<file path="src/rtl/gamepad_pkg.sv">
// rtl/gamepad_pkg.sv - state and repeat-phase encodings for the gamepad debouncer
package gamepad_pkg;

    // Per-channel debounce states; level is high in PRESSED and DISARMING
    typedef enum logic [1:0] {
        RELEASED  = 2'd0,
        ARMING    = 2'd1,
        PRESSED   = 2'd2,
        DISARMING = 2'd3
    } state_t;

    // Auto-repeat phase: waiting for the first repeat, or repeating at the rate
    typedef enum logic {
        DELAY = 1'b0,
        RATE  = 1'b1
    } phase_t;

endpackage

</file>
<file path="src/rtl/gamepad_debounce_n_if.sv">
// rtl/gamepad_debounce_n_if.sv - raw pin and debounced event bundle
interface gamepad_debounce_n_if #(
    parameter int CHANNELS = 6
);

    logic [CHANNELS-1:0] raw_in;
    logic [CHANNELS-1:0] level;
    logic [CHANNELS-1:0] press_pulse;
    logic [CHANNELS-1:0] release_pulse;
    logic [CHANNELS-1:0] rep_pulse;
    logic                any_press;

    // Pin side drives raw_in and consumes the debounced events
    modport master (
        output raw_in,
        input  level, press_pulse, release_pulse, rep_pulse, any_press
    );

    // Debouncer side
    modport slave (
        input  raw_in,
        output level, press_pulse, release_pulse, rep_pulse, any_press
    );

endinterface

</file>
<file path="src/rtl/debounce_chan.sv">
// rtl/debounce_chan.sv - one button channel: synchroniser, debounce FSM, auto-repeat
module debounce_chan
    import gamepad_pkg::*;
#(
    parameter int CNT_W      = 10,
    parameter int ACTIVE_LOW = 1,
    parameter int REPEAT_EN  = 1,
    parameter int REP_W      = 16,
    parameter int REP_DELAY  = 40000,
    parameter int REP_RATE   = 8000
) (
    input  logic clk,
    input  logic rst,
    input  logic raw,
    output logic level,
    output logic press_pulse,
    output logic release_pulse,
    output logic rep_pulse,
    output logic press_next
);

    localparam logic [CNT_W-1:0] CNT_MAX    = '1;
    localparam logic [REP_W-1:0] DELAY_LAST = REP_W'(REP_DELAY - 1);
    localparam logic [REP_W-1:0] RATE_LAST  = REP_W'(REP_RATE - 1);
    localparam logic             POL        = 1'(ACTIVE_LOW != 0);
    localparam logic             REP_ON     = 1'(REPEAT_EN != 0);

    logic             sync1;
    logic             s;
    state_t           state, state_d;
    phase_t           phase, phase_d;
    logic [CNT_W-1:0] cnt, cnt_d;
    logic [REP_W-1:0] rcnt, rcnt_d;
    logic             release_next;
    logic             rep_next;
    logic             rep_hit;

    // Polarity-normalise and bring the asynchronous pin into the clk domain
    always_ff @(posedge clk or negedge rst) begin
        if (!rst) begin
            sync1 <= 1'b0;
            s     <= 1'b0;
        end else begin
            sync1 <= raw ^ POL;
            s     <= sync1;
        end
    end

    // Repeat compare depends on which phase we are in
    assign rep_hit = (phase == DELAY) ? (rcnt == DELAY_LAST) : (rcnt == RATE_LAST);

    // Next-state, counter and pulse decode
    always_comb begin
        state_d      = state;
        phase_d      = phase;
        cnt_d        = cnt;
        rcnt_d       = rcnt;
        press_next   = 1'b0;
        release_next = 1'b0;
        rep_next     = 1'b0;
        case (state)
            RELEASED: begin
                if (s) begin
                    state_d = ARMING;
                    cnt_d   = '0;
                end
            end
            ARMING: begin
                if (!s) begin
                    state_d = RELEASED;
                end else if (cnt == CNT_MAX) begin
                    state_d    = PRESSED;
                    press_next = 1'b1;
                    rcnt_d     = '0;
                    phase_d    = DELAY;
                end else begin
                    cnt_d = cnt + CNT_W'(1);
                end
            end
            PRESSED: begin
                if (!s) begin
                    state_d = DISARMING;
                    cnt_d   = '0;
                end else if (rep_hit) begin
                    rep_next = REP_ON;
                    rcnt_d   = '0;
                    phase_d  = RATE;
                end else begin
                    rcnt_d = rcnt + REP_W'(1);
                end
            end
            DISARMING: begin
                // rcnt stays frozen here so a short glitch only delays the repeat cadence
                if (s) begin
                    state_d = PRESSED;
                end else if (cnt == CNT_MAX) begin
                    state_d      = RELEASED;
                    release_next = 1'b1;
                end else begin
                    cnt_d = cnt + CNT_W'(1);
                end
            end
            default: state_d = RELEASED;
        endcase
    end

    // State, counters and registered outputs
    always_ff @(posedge clk or negedge rst) begin
        if (!rst) begin
            state         <= RELEASED;
            phase         <= DELAY;
            cnt           <= '0;
            rcnt          <= '0;
            level         <= 1'b0;
            press_pulse   <= 1'b0;
            release_pulse <= 1'b0;
            rep_pulse     <= 1'b0;
        end else begin
            state         <= state_d;
            phase         <= phase_d;
            cnt           <= cnt_d;
            rcnt          <= rcnt_d;
            level         <= (state_d == PRESSED) || (state_d == DISARMING);
            press_pulse   <= press_next;
            release_pulse <= release_next;
            rep_pulse     <= rep_next;
        end
    end

endmodule

</file>
<file path="src/rtl/gamepad_debounce_n.sv">
// rtl/gamepad_debounce_n.sv - multi-channel gamepad button debouncer top
module gamepad_debounce_n
    import gamepad_pkg::*;
#(
    parameter int CHANNELS   = 6,
    parameter int CNT_W      = 10,
    parameter int ACTIVE_LOW = 1,
    parameter int REPEAT_EN  = 1,
    parameter int REP_W      = 16,
    parameter int REP_DELAY  = 40000,
    parameter int REP_RATE   = 8000
) (
    input  logic                 clk,
    input  logic                 rst,
    gamepad_debounce_n_if.slave  bus
);

    logic [CHANNELS-1:0] level_v;
    logic [CHANNELS-1:0] press_v;
    logic [CHANNELS-1:0] release_v;
    logic [CHANNELS-1:0] rep_v;
    logic [CHANNELS-1:0] press_next_v;
    logic                any_press_q;

    for (genvar i = 0; i < CHANNELS; i++) begin : g_chan
        debounce_chan #(
            .CNT_W      (CNT_W),
            .ACTIVE_LOW (ACTIVE_LOW),
            .REPEAT_EN  (REPEAT_EN),
            .REP_W      (REP_W),
            .REP_DELAY  (REP_DELAY),
            .REP_RATE   (REP_RATE)
        ) u_chan (
            .clk           (clk),
            .rst           (rst),
            .raw           (bus.raw_in[i]),
            .level         (level_v[i]),
            .press_pulse   (press_v[i]),
            .release_pulse (release_v[i]),
            .rep_pulse     (rep_v[i]),
            .press_next    (press_next_v[i])
        );
    end

    // any_press is built from the pulse D-inputs so it lands in the same cycle as press_pulse
    always_ff @(posedge clk or negedge rst) begin
        if (!rst) begin
            any_press_q <= 1'b0;
        end else begin
            any_press_q <= |press_next_v;
        end
    end

    assign bus.level         = level_v;
    assign bus.press_pulse   = press_v;
    assign bus.release_pulse = release_v;
    assign bus.rep_pulse     = rep_v;
    assign bus.any_press     = any_press_q;

endmodule

</file>
<file path="src/flat_wrapper.sv">
// flat-port wrapper written by rule: the top's interface ports become plain ports
module gamepad_debounce_n_flat import gamepad_pkg::*;
#(
    parameter int CHANNELS   = 6,
    parameter int CNT_W      = 10,
    parameter int ACTIVE_LOW = 1,
    parameter int REPEAT_EN  = 1,
    parameter int REP_W      = 16,
    parameter int REP_DELAY  = 40000,
    parameter int REP_RATE   = 8000
)
  (clk, rst, bus_raw_in, bus_level, bus_press_pulse, bus_release_pulse, bus_rep_pulse, bus_any_press);
  gamepad_debounce_n_if #(.CHANNELS(CHANNELS)) bus_i ();
  input  logic clk;
  input  logic rst;
  input wire logic [$bits(bus_i.raw_in)-1:0] bus_raw_in;
  output wire logic [$bits(bus_i.level)-1:0] bus_level;
  output wire logic [$bits(bus_i.press_pulse)-1:0] bus_press_pulse;
  output wire logic [$bits(bus_i.release_pulse)-1:0] bus_release_pulse;
  output wire logic [$bits(bus_i.rep_pulse)-1:0] bus_rep_pulse;
  output wire logic [$bits(bus_i.any_press)-1:0] bus_any_press;
  assign bus_i.raw_in = bus_raw_in;
  assign bus_level = bus_i.level;
  assign bus_press_pulse = bus_i.press_pulse;
  assign bus_release_pulse = bus_i.release_pulse;
  assign bus_rep_pulse = bus_i.rep_pulse;
  assign bus_any_press = bus_i.any_press;
  gamepad_debounce_n #(.CHANNELS(CHANNELS), .CNT_W(CNT_W), .ACTIVE_LOW(ACTIVE_LOW), .REPEAT_EN(REPEAT_EN), .REP_W(REP_W), .REP_DELAY(REP_DELAY), .REP_RATE(REP_RATE)) u_core (.clk(clk), .rst(rst), .bus(bus_i));
endmodule
</file>
<file path="config.mk">
export PLATFORM = asap7
export DESIGN_NAME = gamepad_debounce_n_flat
export DESIGN_NICKNAME = d
export VERILOG_FILES = /design/src/rtl/gamepad_pkg.sv /design/src/rtl/gamepad_debounce_n_if.sv /design/src/rtl/debounce_chan.sv /design/src/rtl/gamepad_debounce_n.sv /design/src/flat_wrapper.sv
export SDC_FILE = /design/constraint.sdc
export NUM_CORES = 1
export LEC_CHECK = 0
export ABC_CLOCK_PERIOD_IN_PS = 814
export BUFFER_PORTS_ARGS = -buffer_cell BUFx2_ASAP7_75t_R
export CAP_MARGIN = 30
export CORE_ASPECT_RATIO = 0.8
export CORE_MARGIN = 1
export CORE_UTILIZATION = 55
export CORNER = WC
export CTS_CLUSTER_DIAMETER = 50
export CTS_CLUSTER_SIZE = 16
export DETAILED_ROUTE_END_ITERATION = 10
export PLACE_DENSITY_LB_ADDON = 0.2
export SLEW_MARGIN = 25
export SYNTH_ARGS = -nofsm -noshare
export SYNTH_HDL_FRONTEND = slang
export SYNTH_HIERARCHICAL = 1
export SYNTH_MINIMUM_KEEP_SIZE = 0
export SYNTH_SLANG_ARGS = --single-unit
</file>
<file path="constraint.sdc">
# times in ps, capacitances in fF
create_clock -name clk -period 814 [get_ports clk]
set_input_delay 40.7 -clock clk [delete_from_list [all_inputs] [get_ports clk]]
set_output_delay 40.7 -clock clk [all_outputs]
set_load 5 [all_outputs]
</file>
Yosys cells after proc, flatten, opt, wreduce, memory -nomap -nowiden

Cells that the tools add are included.

Logic and storage cells: 398
Flip-flop bits (word level): 211
Output and inout bits: 25
Input bits: 8

Equality and inequality tests: 90
Mux-type cells: 192
Bitwise operators: 6
Reduce and logical (&&, ||, !) cells: 37
Add/sub/neg operators: 12

Operator list:

| cell                  | count |
|---|---|
| $mux 16               | 24 |
| $mux 10               | 30 |
| $pmux 10 s4           | 6 |
| $pmux 16 s2           | 6 |
| $add 16x1->16 const B | 6 |
| $eq 16x13->1 const B  | 6 |
| $eq 16x16->1 const B  | 6 |
| $ne 2x2->1 const B    | 42 |
| $mux 1                | 78 |
| $mux 2                | 36 |
| $add 10x1->10 const B | 6 |
| $eq 10x10->1 const B  | 6 |
| $eq 2x2->1 const B    | 24 |
| $pmux 2 s4            | 6 |
| $reduce_and 4->1      | 12 |
| $reduce_and 5->1      | 6 |
| $eq 2x1->1 const B    | 6 |
| $logic_not 2->1       | 6 |
| $pmux 1 s2            | 6 |
| $reduce_bool 2->1     | 6 |
| $logic_or 1x1->1      | 6 |
| $not 1->1             | 6 |
| $reduce_or 6->1       | 1 |

Logic depth before layout (Yosys ltp)

Gate-level depths: netlist of run 1.

Word-level depth: 6
Gate-level depth with buffers: 9
Depth with buffers taken out: 7

Hierarchy

The synthesis of run 1 kept the hierarchy.

Modules (own cells, without submodules):

| module                                       | seq. area each (um2) | cells each | instances | area an instance (um2) |
|---|---|---|---|---|
| debounce_chan at u_core.g_chan[1].u_chan ... | 12.889               | 203        | 4         | 27.862 |
| debounce_chan at u_core.g_chan[0].u_chan     | 12.889               | 212        | 1         | 29.933 |
| debounce_chan at u_core.g_chan[5].u_chan     | 12.889               | 196        | 1         | 27.979 |
| gamepad_debounce_n                           | 0.379                | 5          | 1         | 0.656 |

Worst setup path after synthesis of run 1

Ideal clock, no wire load.

Path type: register to register
Start: register u_core.g_chan[1].u_chan.rcnt[0]
End: register u_core.g_chan[1].u_chan.rcnt[15]
Required time: 779.4 ps
Cell stages (with the launch flop): 7
Slack: 340.6 ps
Buffers on the path: 0
Data arrival time: 438.8 ps
Library setup time: 34.6 ps
Cells stage by stage: DFFASRHQNx1 > OR4x1 > OR4x1 > OR5x1 > INVx1 > AND4x1 > AO21x1

Cells in the longest elaborated chain, start to end: 5

Ends and longest elaborated chain:

| item                                                                  | RTL line             | source |
|---|---|---|
| start, declared                                                       | debounce_chan.sv:33  | `logic [REP_W-1:0] rcnt, rcnt_d;` |
| start signal, assigned                                                | debounce_chan.sv:122 | `rcnt <= rcnt_d;` |
| parallel branches: the longest is 2 deep, another holds $add 16x1->16 | --                   |  |
| $mux 16 (*)                                                           | debounce_chan.sv:84  | `end else if (rep_hit) begin` |
| $mux 16 (*)                                                           | debounce_chan.sv:81  | `if (!s) begin` |
| $pmux 16 s2 (*)                                                       | debounce_chan.sv:61  | `case (state)` |

Mark *: on every way between the ends. The select of a mux whose other input is x is not followed.
A chain may end at the register's enable or synchronous reset.

Worst setup path after layout of run 1

Same ends and word-level chain as after synthesis.

==> results of run 1 <==
area by class of cell:
| class | count | area, sq um |
|---|---|---|
| repair buffers | 64 | 4.94 |
| well taps | 114 | 3.32 |
| flip-flops and latches | 205 | 77.7 |
| clock buffers | 18 | 2.96 |
| inverters | 195 | 8.82 |
| tie cells | 205 | 8.97 |
| multi-input cells | 761 | 78.3 |
| fillers | 1617 | 117 |
placed cells by master (no fill, tap or decap), types with 5 or more instances in the layout:
cell         instances
OA31x2               6
TIEHIx1            205
BUFx2               61
OR5x1               15
NOR2x1              43
AO21x1             140
AO32x1              13
AO22x1              19
OR4x1               56
AND5x1              10
OR3x1               62
AND2x2              32
OA21x2              65
XOR2x2               7
NAND2x2              5
AND4x1              12
OAI21x1             67
OR4x2               27
OR2x2               28
AOI21x1             18
AO22x2               9
AND3x1              50
OR5x2                5
NOR3x1               5
NAND2x1             35
INVx1              189
BUFx8               16
OAI22x1              7
DFFASRHQNx1        205
worst min path at each step:
| stage | startpoint | cells past startpoint | to |
|---|---|---|---|
| 2_1_floorplan | rst | 0 | u_core/bus.any_press |
| 3_3_place_gp | bus_raw_in[4] | 2 | u_core/g_chan[4].u_chan/sync1 |
| 3_5_place_dp | bus_raw_in[3] | 2 | u_core/g_chan[3].u_chan/sync1 |
| 4_1_cts | bus_raw_in[4] | 6 | u_core/g_chan[4].u_chan/sync1 |
| 5_1_grt | bus_raw_in[2] | 6 | u_core/g_chan[2].u_chan/sync1 |
| 6_report | rst | 4 | u_core/g_chan[3].u_chan/rcnt[15] |
cells in the mapped netlist (9+ instances only):
cell / number
OR5x1: 15
AO22x2: 9
AO21x1: 140
AND5x1: 10
OR2x2: 28
DFFASRHQNx1: 205
OAI21x1: 67
OR4x1: 56
NAND2x1: 35
OR4x2: 27
AND3x1: 50
NOR2x1: 43
AO22x1: 19
BUFx2: 34
AND4x1: 12
INVx1: 189
AND2x2: 32
OR3x1: 62
AOI21x1: 18
BUFx3: 15
OA21x2: 65
AO32x1: 13
logic make-up after synthesis:
family                    after synthesis
other                                   7
xor gates and xnor gates                9
AOI/OAI and AO/OA                     356
buffers and inverters                 252
and+or+nand+nor                       396
DFF                                   205
per-stage QoR:
stage / setup WS (ps) / cell area [sq um] / hold slack [ps] / util (%)
6_report: 266 / 185 / 8.52 / 61.3
5_1_grt: 256 / 185 / 1.18 / 61.3
4_1_cts: 268 / 185 / 1.18 / 61.3
3_5_place_dp: 272 / 180 / 52.1 / 59.6
3_3_place_gp: 282 / 180 / 51.7 / 59.6
2_1_floorplan: 341 / 179 / 12.5 / -
power breakdown:
| part | leakage (uW) | internal [uW] | switching [uW] |
|---|---|---|---|
| clock | 0.0554 | 54.8 | 69.3 |
| sequential | 0.386 | 147 | 10.5 |
| combinational | 1.48 | 14.2 | 23.3 |
layer usage:
layer / wire, um / vias up
M7: 0 / -
M6: 0 / 0
M5: 50 / 0
M4: 223 / 40
M3: 1350 / 590
M2: 1220 / 6676
M1: - / 4493
registers in the layout, indices dropped and copies added (netlist names):
signal,cells
u_core/g_chan.u_chan/cnt,60
u_core/bus.any_press,1
u_core/g_chan.u_chan/state,6
u_core/g_chan.u_chan/press_pulse,6
u_core/g_chan.u_chan/rcnt,96
u_core/g_chan.u_chan/phase,6
u_core/g_chan.u_chan/release_pulse,6
u_core/g_chan.u_chan/s,6
u_core/g_chan.u_chan/sync1,6
u_core/g_chan.u_chan/rep_pulse,6
u_core/g_chan.u_chan/level,6
worst max-delay path: cells and delay by family (launching register included):
family	cells	cell delay (ps)
compound gates	1	26
buf+inv	1	19
flops	1	128
simple gates	4	344
what timing repair did:
item / in CTS / in global routing
setup buffers: 0 / 0
endpoints found under the hold margin: 97 / 3
hold buffers: 27 / 3
==> flow_metrics.env, run 1 <==
export IMPL_crit_path_start_kind="flop"
export IMPL_fp_dieW_um=21.7
export IMPL_ant_nets=0
export IMPL_cts_buffers=16
export IMPL_grt_busiest_layer="M2"
export IMPL_critPathCapture="u_core/g_chan[1].u_chan/rcnt[15]"
export IMPL_synth_main_ff_cell="DFFASRHQNx1"
export IMPL_grt_max_degree=92
export IMPL_drtPass1Iterations=4
export IMPL_dpl_hpwl_mm=1.97
export IMPL_portBuffers=32
export IMPL_reg2reg_to="u_core/g_chan[1].u_chan/rcnt[15]"
export IMPL_finalSetupViolations=0
export IMPL_remaining_drc_errors=0
export IMPL_nets=1456
export IMPL_cts_tree="built"
export IMPL_hold_class="input pin to async pin"
export IMPL_clockRootBuffer="BUFx4"
export IMPL_wl_per_cell_um=1.82
export IMPL_rsz0062_at_grt="false"
export IMPL_worstRegToRegCells=6
export IMPL_synthesis_area_sq_um=170
export IMPL_ys_ff_latch=205
export IMPL_synthesis_instances=1225
export IMPL_slowest_stage="DFFASRHQNx1"
export IMPL_ys_seq_area_share_pct=45.7
export IMPL_total_power_uw=321
export IMPL_synth_area_top_cells="DFFASRHQNx1, AO21x1, INVx1"
export IMPL_synth_xor_area_share_pct=0.849
export IMPL_synth_comb_area_leader="simple AND/OR/NAND/NOR gates"
export IMPL_layout_drive_gt1_share_pct=20.2
export IMPL_synth_compound_area_share_pct=22.5
export IMPL_n_antenna_cell=0
export IMPL_clk_latency_ps=131
export IMPL_yosysWarnings=39
export IMPL_final_cells=1562
export IMPL_area_delta_synth_final_pct=8.82
export IMPL_cts_max_level=1
export IMPL_core_area_sq_um=302
export IMPL_reg2reg_from="u_core/g_chan[1].u_chan/rcnt[0]"
export IMPL_dp_cells=1514
export IMPL_cap_violations=0
export IMPL_detail_route_iter0_violations=364
export IMPL_critPathLaunch="u_core/g_chan[1].u_chan/rcnt[0]"
export IMPL_status="finished, final reports clean"
export IMPL_synth_simple_area_share_pct=22.7
export IMPL_num_vias=11800
export IMPL_die_h_um=17.7
export IMPL_grt_m4_usage_pct=1.50
export IMPL_num_io_pins=33
export IMPL_endpoint_kind="flop"
export IMPL_clk_pin_slew_ps=29
export IMPL_crit_chain="OR4x1, OR4x1, OR5x1, INVx1, AND4x1, AO21x1"
export IMPL_max_vdd_ir_drop_mv=0.910
export IMPL_synth_avg_cell_area_sq_um=0.139
export IMPL_vias_per_cell=7.55
export IMPL_clock_path_buffers=3
export IMPL_fin_crit_sh_pct=67.3
export IMPL_initial_core_util_pct=56.4
export IMPL_yosys_area_share_adder_pct=0
export IMPL_p_leak_uw=1.92
export IMPL_grt_first_pass_wirelength_mm=4.85
export IMPL_hold_violations=0
export IMPL_worst_pin_slew_ps=238
export IMPL_drv_slew=0
export IMPL_track_usage_pct=9.06
export IMPL_synthArstFlopShare_pct=100
export IMPL_wirelength_mm=2.84
export IMPL_row_count=57
export IMPL_fmax_mhz=1830
export IMPL_finClkSkew_ps=10.4
export IMPL_die_area_sq_um=384
export IMPL_clock_sinks=205
export IMPL_yosys_cell_types_count=47
export IMPL_place_congestion=0.554
export IMPL_pwr_density_cell_nw_per_um2=1740
export IMPL_grt_pass1_vias=10500
export IMPL_setup_tns_ps=0
export IMPL_grt_util_m2_pct=24.8
export IMPL_yosysTopAreaCellShare_pct=45.7
export IMPL_path_class="flop to flop"
export IMPL_grt_overflow=0
export IMPL_relSlewSlack_pct=25.5
export IMPL_max_stage_delay_ps=128
export IMPL_cp_common_cell="OR4x1"
export IMPL_path_max_fanout=11
export IMPL_arrival_ps=648
export IMPL_synth_area_leader_cell="DFFASRHQNx1"
export IMPL_period_minus_slack_ps=548
export IMPL_required_ps=915
export IMPL_reg2reg_slack_ps=266
export IMPL_use_m3_pct=17.1
Note: power is estimated with default switching activity, not from simulation.
==> run 2: changes to the inputs <==
- ABC_CLOCK_PERIOD_IN_PS: 814 -> 470
- clock period: 814 -> 470 ps (I/O delays scaled with it)
==> run 2 against run 1 <==
Effect of this change: sequential cell count unchanged; fmax increased by 19%; final cell count increased by 9.4%; hold slack improved by 3.0 ps; wire length increased by 7.3%; critical path depth decreased by 1; largest power group unchanged; register-to-register slack got worse by 260 ps; total power increased by 78%; clock power increased by 74%; clock-buffer cell count unchanged; sequential power increased by 66%; combinational power increased by 140%.
==> flow_metrics.env, run 2 (same netlist as run 1, synthesis figures left out) <==
export IMPL_wl_per_cell_um=1.79
export IMPL_reg2reg_slack_ps=11
export IMPL_num_vias=12500
export IMPL_portBuffers=32
export IMPL_largest_reg_flops=96
export IMPL_reg2reg_from="u_core/g_chan[3].u_chan/cnt[3]"
export IMPL_finalSetupViolations=0
export IMPL_ant_nets=0
export IMPL_hold_class="input pin to flop"
export IMPL_finClkSkew_ps=10.4
export IMPL_remaining_drc_errors=0
export IMPL_p_int_uw=386
export IMPL_initial_core_util_pct=56.4
export IMPL_grt_overflow=0
export IMPL_area_delta_synth_final_pct=15.5
export IMPL_nets=1603
export IMPL_track_usage_pct=9.61
export IMPL_required_ps=573
export IMPL_vias_per_cell=7.30
export IMPL_min_path_cells=7
export IMPL_p_leak_uw=2.15
export IMPL_setup_tns_ps=0
export IMPL_cts_max_level=1
export IMPL_drtPass1Iterations=4
export IMPL_clockRootBuffer="BUFx4"
export IMPL_period_minus_slack_ps=459
export IMPL_crit_path_start_kind="flop"
export IMPL_clk_pin_slew_ps=30
export IMPL_largest_register="u_core/g_chan.u_chan/rcnt"
export IMPL_clock_path_buffers=3
export IMPL_p_sw_share_pct=32.2
export IMPL_place_congestion=0.569
export IMPL_grt_first_pass_wirelength_mm=5.08
export IMPL_n_antenna_cell=0
export IMPL_max_vdd_ir_drop_mv=2.03
export IMPL_arrival_ps=562
export IMPL_dp_cells=1635
export IMPL_power_switching_uw=184
export IMPL_fmax_mhz=2180
export IMPL_cts_buffers=16
export IMPL_drv_slew=0
export IMPL_preCtsSetupSlack_ps=2.44
export IMPL_power_share_clock_pct=37.8
export IMPL_whs_endpoint="u_core/g_chan[4].u_chan/sync1"
export IMPL_reg_top3="u_core/g_chan.u_chan/rcnt x96, u_core/g_chan.u_chan/cnt x60"
export IMPL_hold_violations=0
export IMPL_path_max_fanout=9
export IMPL_detail_route_iter0_violations=336
export IMPL_row_count=57
export IMPL_endpoint_kind="flop"
export IMPL_fp_dieW_um=21.7
export IMPL_relSlewSlack_pct=46.6
export IMPL_hp_start="bus_raw_in[4]"
export IMPL_pwr_density_cell_nw_per_um2=2910
export IMPL_power_frac_comb_pct=16.3
export IMPL_rsz0062_at_grt="false"
export IMPL_grt_pass1_vias=11000
export IMPL_reg2reg_to="u_core/g_chan[3].u_chan/rcnt[12]"
export IMPL_fin_crit_sh_pct=97.7
export IMPL_path_class="flop to flop"
export IMPL_clock_sinks=205
export IMPL_clk_latency_ps=135
export IMPL_dpl_hpwl_mm=2.18
export IMPL_die_area_sq_um=384
export IMPL_layout_drive_gt1_share_pct=27.6
export IMPL_core_area_sq_um=302
export IMPL_wirelength_mm=3.05
export IMPL_n_fill_cell=1582
export IMPL_power_frac_seq_pct=45.9
export IMPL_status="finished, final reports clean"
export IMPL_worst_pin_slew_ps=171
export IMPL_setup_slack_ps=10.6
export IMPL_final_cells=1709
export IMPL_num_io_pins=33
export IMPL_final_cell_mix="DFFASRHQNx1, TIEHIx1, BUFx2, INVx1, AO21x1"
export IMPL_grt_max_degree=75
export IMPL_die_h_um=17.7
export IMPL_cts_tree="built"
export IMPL_worstRegToRegCells=5
export IMPL_cap_violations=0
run 2: per-stage QoR:
| stage | total power, uW | hold WS (ps) | area, sq um | utilization (%) |
|---|---|---|---|---|
| after floorplan | 328 | -4.75 | 179 | - |
| after global placement | 354 | 34.3 | 189 | 62.6 |
| after detailed placement | 355 | 34.6 | 189 | 62.6 |
| after CTS | 573 | 1.13 | 195 | 64.7 |
| after global routing | 593 | 2.03 | 196 | 65.1 |
| final | 572 | 11.5 | 196 | 65.1 |
run 2: final cells by class:
| type | instances | area, sq um | area share (%) |
|---|---|---|---|
| clock buffers | 18 | 2.96 | 1.51 |
| inverters | 195 | 8.82 | 4.49 |
| multi-input cells | 761 | 78.3 | 39.9 |
| flip-flops and latches | 205 | 77.7 | 39.6 |
| well taps | 114 | 3.32 | 1.69 |
| tie cells | 205 | 8.97 | 4.57 |
| repair buffers | 211 | 16.3 | 8.30 |
run 2: metal layers:
layer	part of all wire, %	up-vias	track usage, %	wire [um]
M4	9.9	52	1.92	301
M5	2.0	0	1.43	61
M2	41	6950	25.9	1240
M7	0	-	0	0
M6	0	0	0	0
M1	-	4787	-	-
M3	48	689	18.2	1450
run 2: what timing repair did:
item / CTS / global route
pin swaps: 2 / 5
endpoints found under the hold margin: 107 / 7
setup buffers: 5 / 14
hold buffers: 35 / 2
setup endpoints to repair: 2 / 8
run 2: how the worst max path moves through the flow:
stage                                   startpoint                          endpoint  slack [ps]
finish              u_core/g_chan[3].u_chan/cnt[3]  u_core/g_chan[3].u_chan/rcnt[12]          11
floorplan           u_core/g_chan[3].u_chan/cnt[0]    u_core/g_chan[3].u_chan/cnt[6]          -2
global placement    u_core/g_chan[4].u_chan/cnt[9]    u_core/g_chan[4].u_chan/cnt[7]          10
CTS                 u_core/g_chan[3].u_chan/cnt[3]    u_core/g_chan[3].u_chan/cnt[7]           2
global route        u_core/g_chan[4].u_chan/cnt[9]    u_core/g_chan[4].u_chan/cnt[6]         0.2
detailed placement  u_core/g_chan[4].u_chan/cnt[9]    u_core/g_chan[4].u_chan/cnt[7]           2
run 2: critical path, stage by stage, from the launching register on:
cell and delay, ps:
DFFASRHQNx1 98, OR4x2 79, OR4x2 89, OAI21x1 60, AND5x1 75, AO21x1 28
run 2: power groups by stage:
| stage | clock network, uW | registers [uW] | logic [uW] |
|---|---|---|---|
| 2_1_floorplan | 0 | 276 | 51.9 |
| 3_3_place_gp | 0 | 269 | 85.1 |
| 3_5_place_dp | 0 | 269 | 86.2 |
| 4_1_cts | 219 | 263 | 91.6 |
| 5_1_grt | 231 | 263 | 99.4 |
| 6_report | 216 | 263 | 93.6 |
==> run 3: changes to the inputs <==
- MAX_ROUTING_LAYER: default -> M5
==> run 3 against run 2 <==
Effect of this change: critical path depth up 2; cell area about the same; setup slack worse by 2.9 ps; critical endpoint is now u_core/g_chan[4].u_chan/cnt[7]; sequential power about the same; highest routed layer unchanged.
==> flow_metrics.env, run 3 (same netlist as run 1, synthesis figures left out) <==
export IMPL_wl_m3_mm=1.52
export IMPL_track_usage_pct=12.7
export IMPL_wl_m4_um=288
export IMPL_required_ps=594
export IMPL_m2_length_mm=1.24
export IMPL_clock_sinks=205
export IMPL_relSlewSlack_pct=45.7
export IMPL_fp_dieW_um=21.7
export IMPL_final_cell_mix="DFFASRHQNx1, TIEHIx1, BUFx2, INVx1, AO21x1"
export IMPL_drv_slew=0
export IMPL_row_count=57
export IMPL_hold_violations=0
export IMPL_clk_pin_slew_ps=29
export IMPL_clockRootBuffer="BUFx4"
export IMPL_grt_first_pass_wirelength_mm=5.16
export IMPL_cts_max_level=1
export IMPL_reg_top3="u_core/g_chan.u_chan/rcnt x96, u_core/g_chan.u_chan/cnt x60"
export IMPL_max_vdd_ir_drop_mv=1.46
export IMPL_largest_register="u_core/g_chan.u_chan/rcnt"
export IMPL_remaining_drc_errors=0
export IMPL_power_switching_uw=184
export IMPL_detail_route_iter0_violations=334
export IMPL_cap_violations=0
export IMPL_initial_core_util_pct=56.4
export IMPL_finClkSkew_ps=9.14
export IMPL_portBuffers=32
export IMPL_p_sw_share_pct=32.2
export IMPL_endpoint_kind="flop"
export IMPL_whs_ps=12.4
export IMPL_power_frac_comb_pct=16.2
export IMPL_utilization_pct=65.1
export IMPL_ant_nets=0
export IMPL_cts_buffers=16
export IMPL_grt_overflow=0
export IMPL_p_int_uw=385
export IMPL_drtPass1Iterations=4
export IMPL_period_minus_slack_ps=462
export IMPL_path_class="flop to flop"
export IMPL_p_leak_uw=2.16
export IMPL_fmax_mhz=2160
export IMPL_finalSetupViolations=0
export IMPL_power_frac_seq_pct=46.0
export IMPL_place_congestion=0.614
export IMPL_setup_tns_ps=0
export IMPL_worst_pin_slew_ps=174
export IMPL_layout_drive_gt1_share_pct=27.6
export IMPL_nets=1605
export IMPL_area_delta_synth_final_pct=15.6
export IMPL_path_max_fanout=6
export IMPL_grt_pass1_vias=11200
export IMPL_fin_crit_sh_pct=98.4
export IMPL_reg2reg_slack_ps=8
export IMPL_power_share_clock_pct=37.8
export IMPL_num_vias=12500
export IMPL_clk_latency_ps=132
export IMPL_clock_path_buffers=3
export IMPL_largest_reg_flops=96
export IMPL_pwr_density_cell_nw_per_um2=2910
export IMPL_cts_tree="built"
export IMPL_wl_per_cell_um=1.81
export IMPL_routed_top_layer="M5"
export IMPL_grt_max_degree=72
export IMPL_arrival_ps=586
export IMPL_n_antenna_cell=0
export IMPL_wirelength_mm=3.10
export IMPL_status="finished, final reports clean"
export IMPL_vias_per_cell=7.31
export IMPL_core_area_sq_um=302
export IMPL_die_area_sq_um=384
export IMPL_die_h_um=17.7
export IMPL_hold_class="input pin to flop"
export IMPL_crit_path_start_kind="flop"
export IMPL_dpl_hpwl_mm=2.23
export IMPL_num_io_pins=33
run 3: changes by cell type in the layout (fill, tap and decap cells not counted), sizes merged:
cell / before / now
NAND2: 40 / 41
BUF: 229 / 230
run 3: worst max-delay path, cell delays in order, from the launching register on:
cell	delay, ps
DFFASRHQNx1	98
OR4x2	78
OR5x2	109
NAND2x2	50
INVx5	21
AND3x1	28
AO21x1	32
AO22x2	39
run 3: path summary, 6_finish.rpt:
check	startpoint	depth (start not counted)	to
setup / recovery	u_core/g_chan[4].u_chan/cnt[2]	7	u_core/g_chan[4].u_chan/cnt[7]
hold reg to reg	u_core/g_chan[0].u_chan/sync1	1	u_core/g_chan[0].u_chan/s
min in group asynchronous	rst	6	u_core/g_chan[4].u_chan/s
hold / removal	bus_raw_in[2]	7	u_core/g_chan[2].u_chan/sync1
setup reg to reg	u_core/g_chan[4].u_chan/cnt[2]	7	u_core/g_chan[4].u_chan/cnt[7]
max in group asynchronous	rst	6	u_core/g_chan[2].u_chan/s
run 3: power groups by stage:
| stage | combinational (uW) | sequential, uW | clock (uW) |
|---|---|---|---|
| 3_5_place_dp | 85.8 | 269 | 0 |
| 2_1_floorplan | 51.9 | 276 | 0 |
| 6_report | 92.7 | 263 | 216 |
| 4_1_cts | 90.1 | 263 | 219 |
| 5_1_grt | 98.7 | 263 | 231 |
| 3_3_place_gp | 84.7 | 269 | 0 |
run 3: per-stage QoR:
step	instances	area (sq um)	worst slack [ps]	total power [uW]
after global routing	1711	196	-1.67	593
after CTS	1693	195	0.673	572
after floorplan	1423	179	-1.76	328
final	1711	196	7.71	572
after detailed placement	1639	189	1.81	355
after global placement	1639	189	9.25	353
run 3: final cells by class:
type / count / area, sq um
Clock buffer: 18 / 2.96
Fill cell: 1635 / 105
Inverter: 195 / 8.82
Multi-Input combinational cell: 762 / 78.4
Sequential cell: 205 / 77.7
Tap cell: 114 / 3.32
Tie cell: 205 / 8.97
Timing Repair Buffer: 212 / 16.3
run 3: repair_timing:
item / in CTS / in global routing
hold buffers: 34 / 1
setup buffers: 2 / 16
endpoints found under the hold margin: 77 / 9
cloned: 0 / 1
endpoints found under the setup margin: 2 / 12
pin swaps: 2 / 8
run 3: metal layers:
| metal | track usage (%) | vias to the layer above |
|---|---|---|
| M7 | - | - |
| M6 | - | 0 |
| M5 | 1.17 | 0 |
| M4 | 1.72 | 46 |
| M3 | 19.0 | 678 |
| M2 | 25.9 | 6995 |
| M1 | - | 4792 |
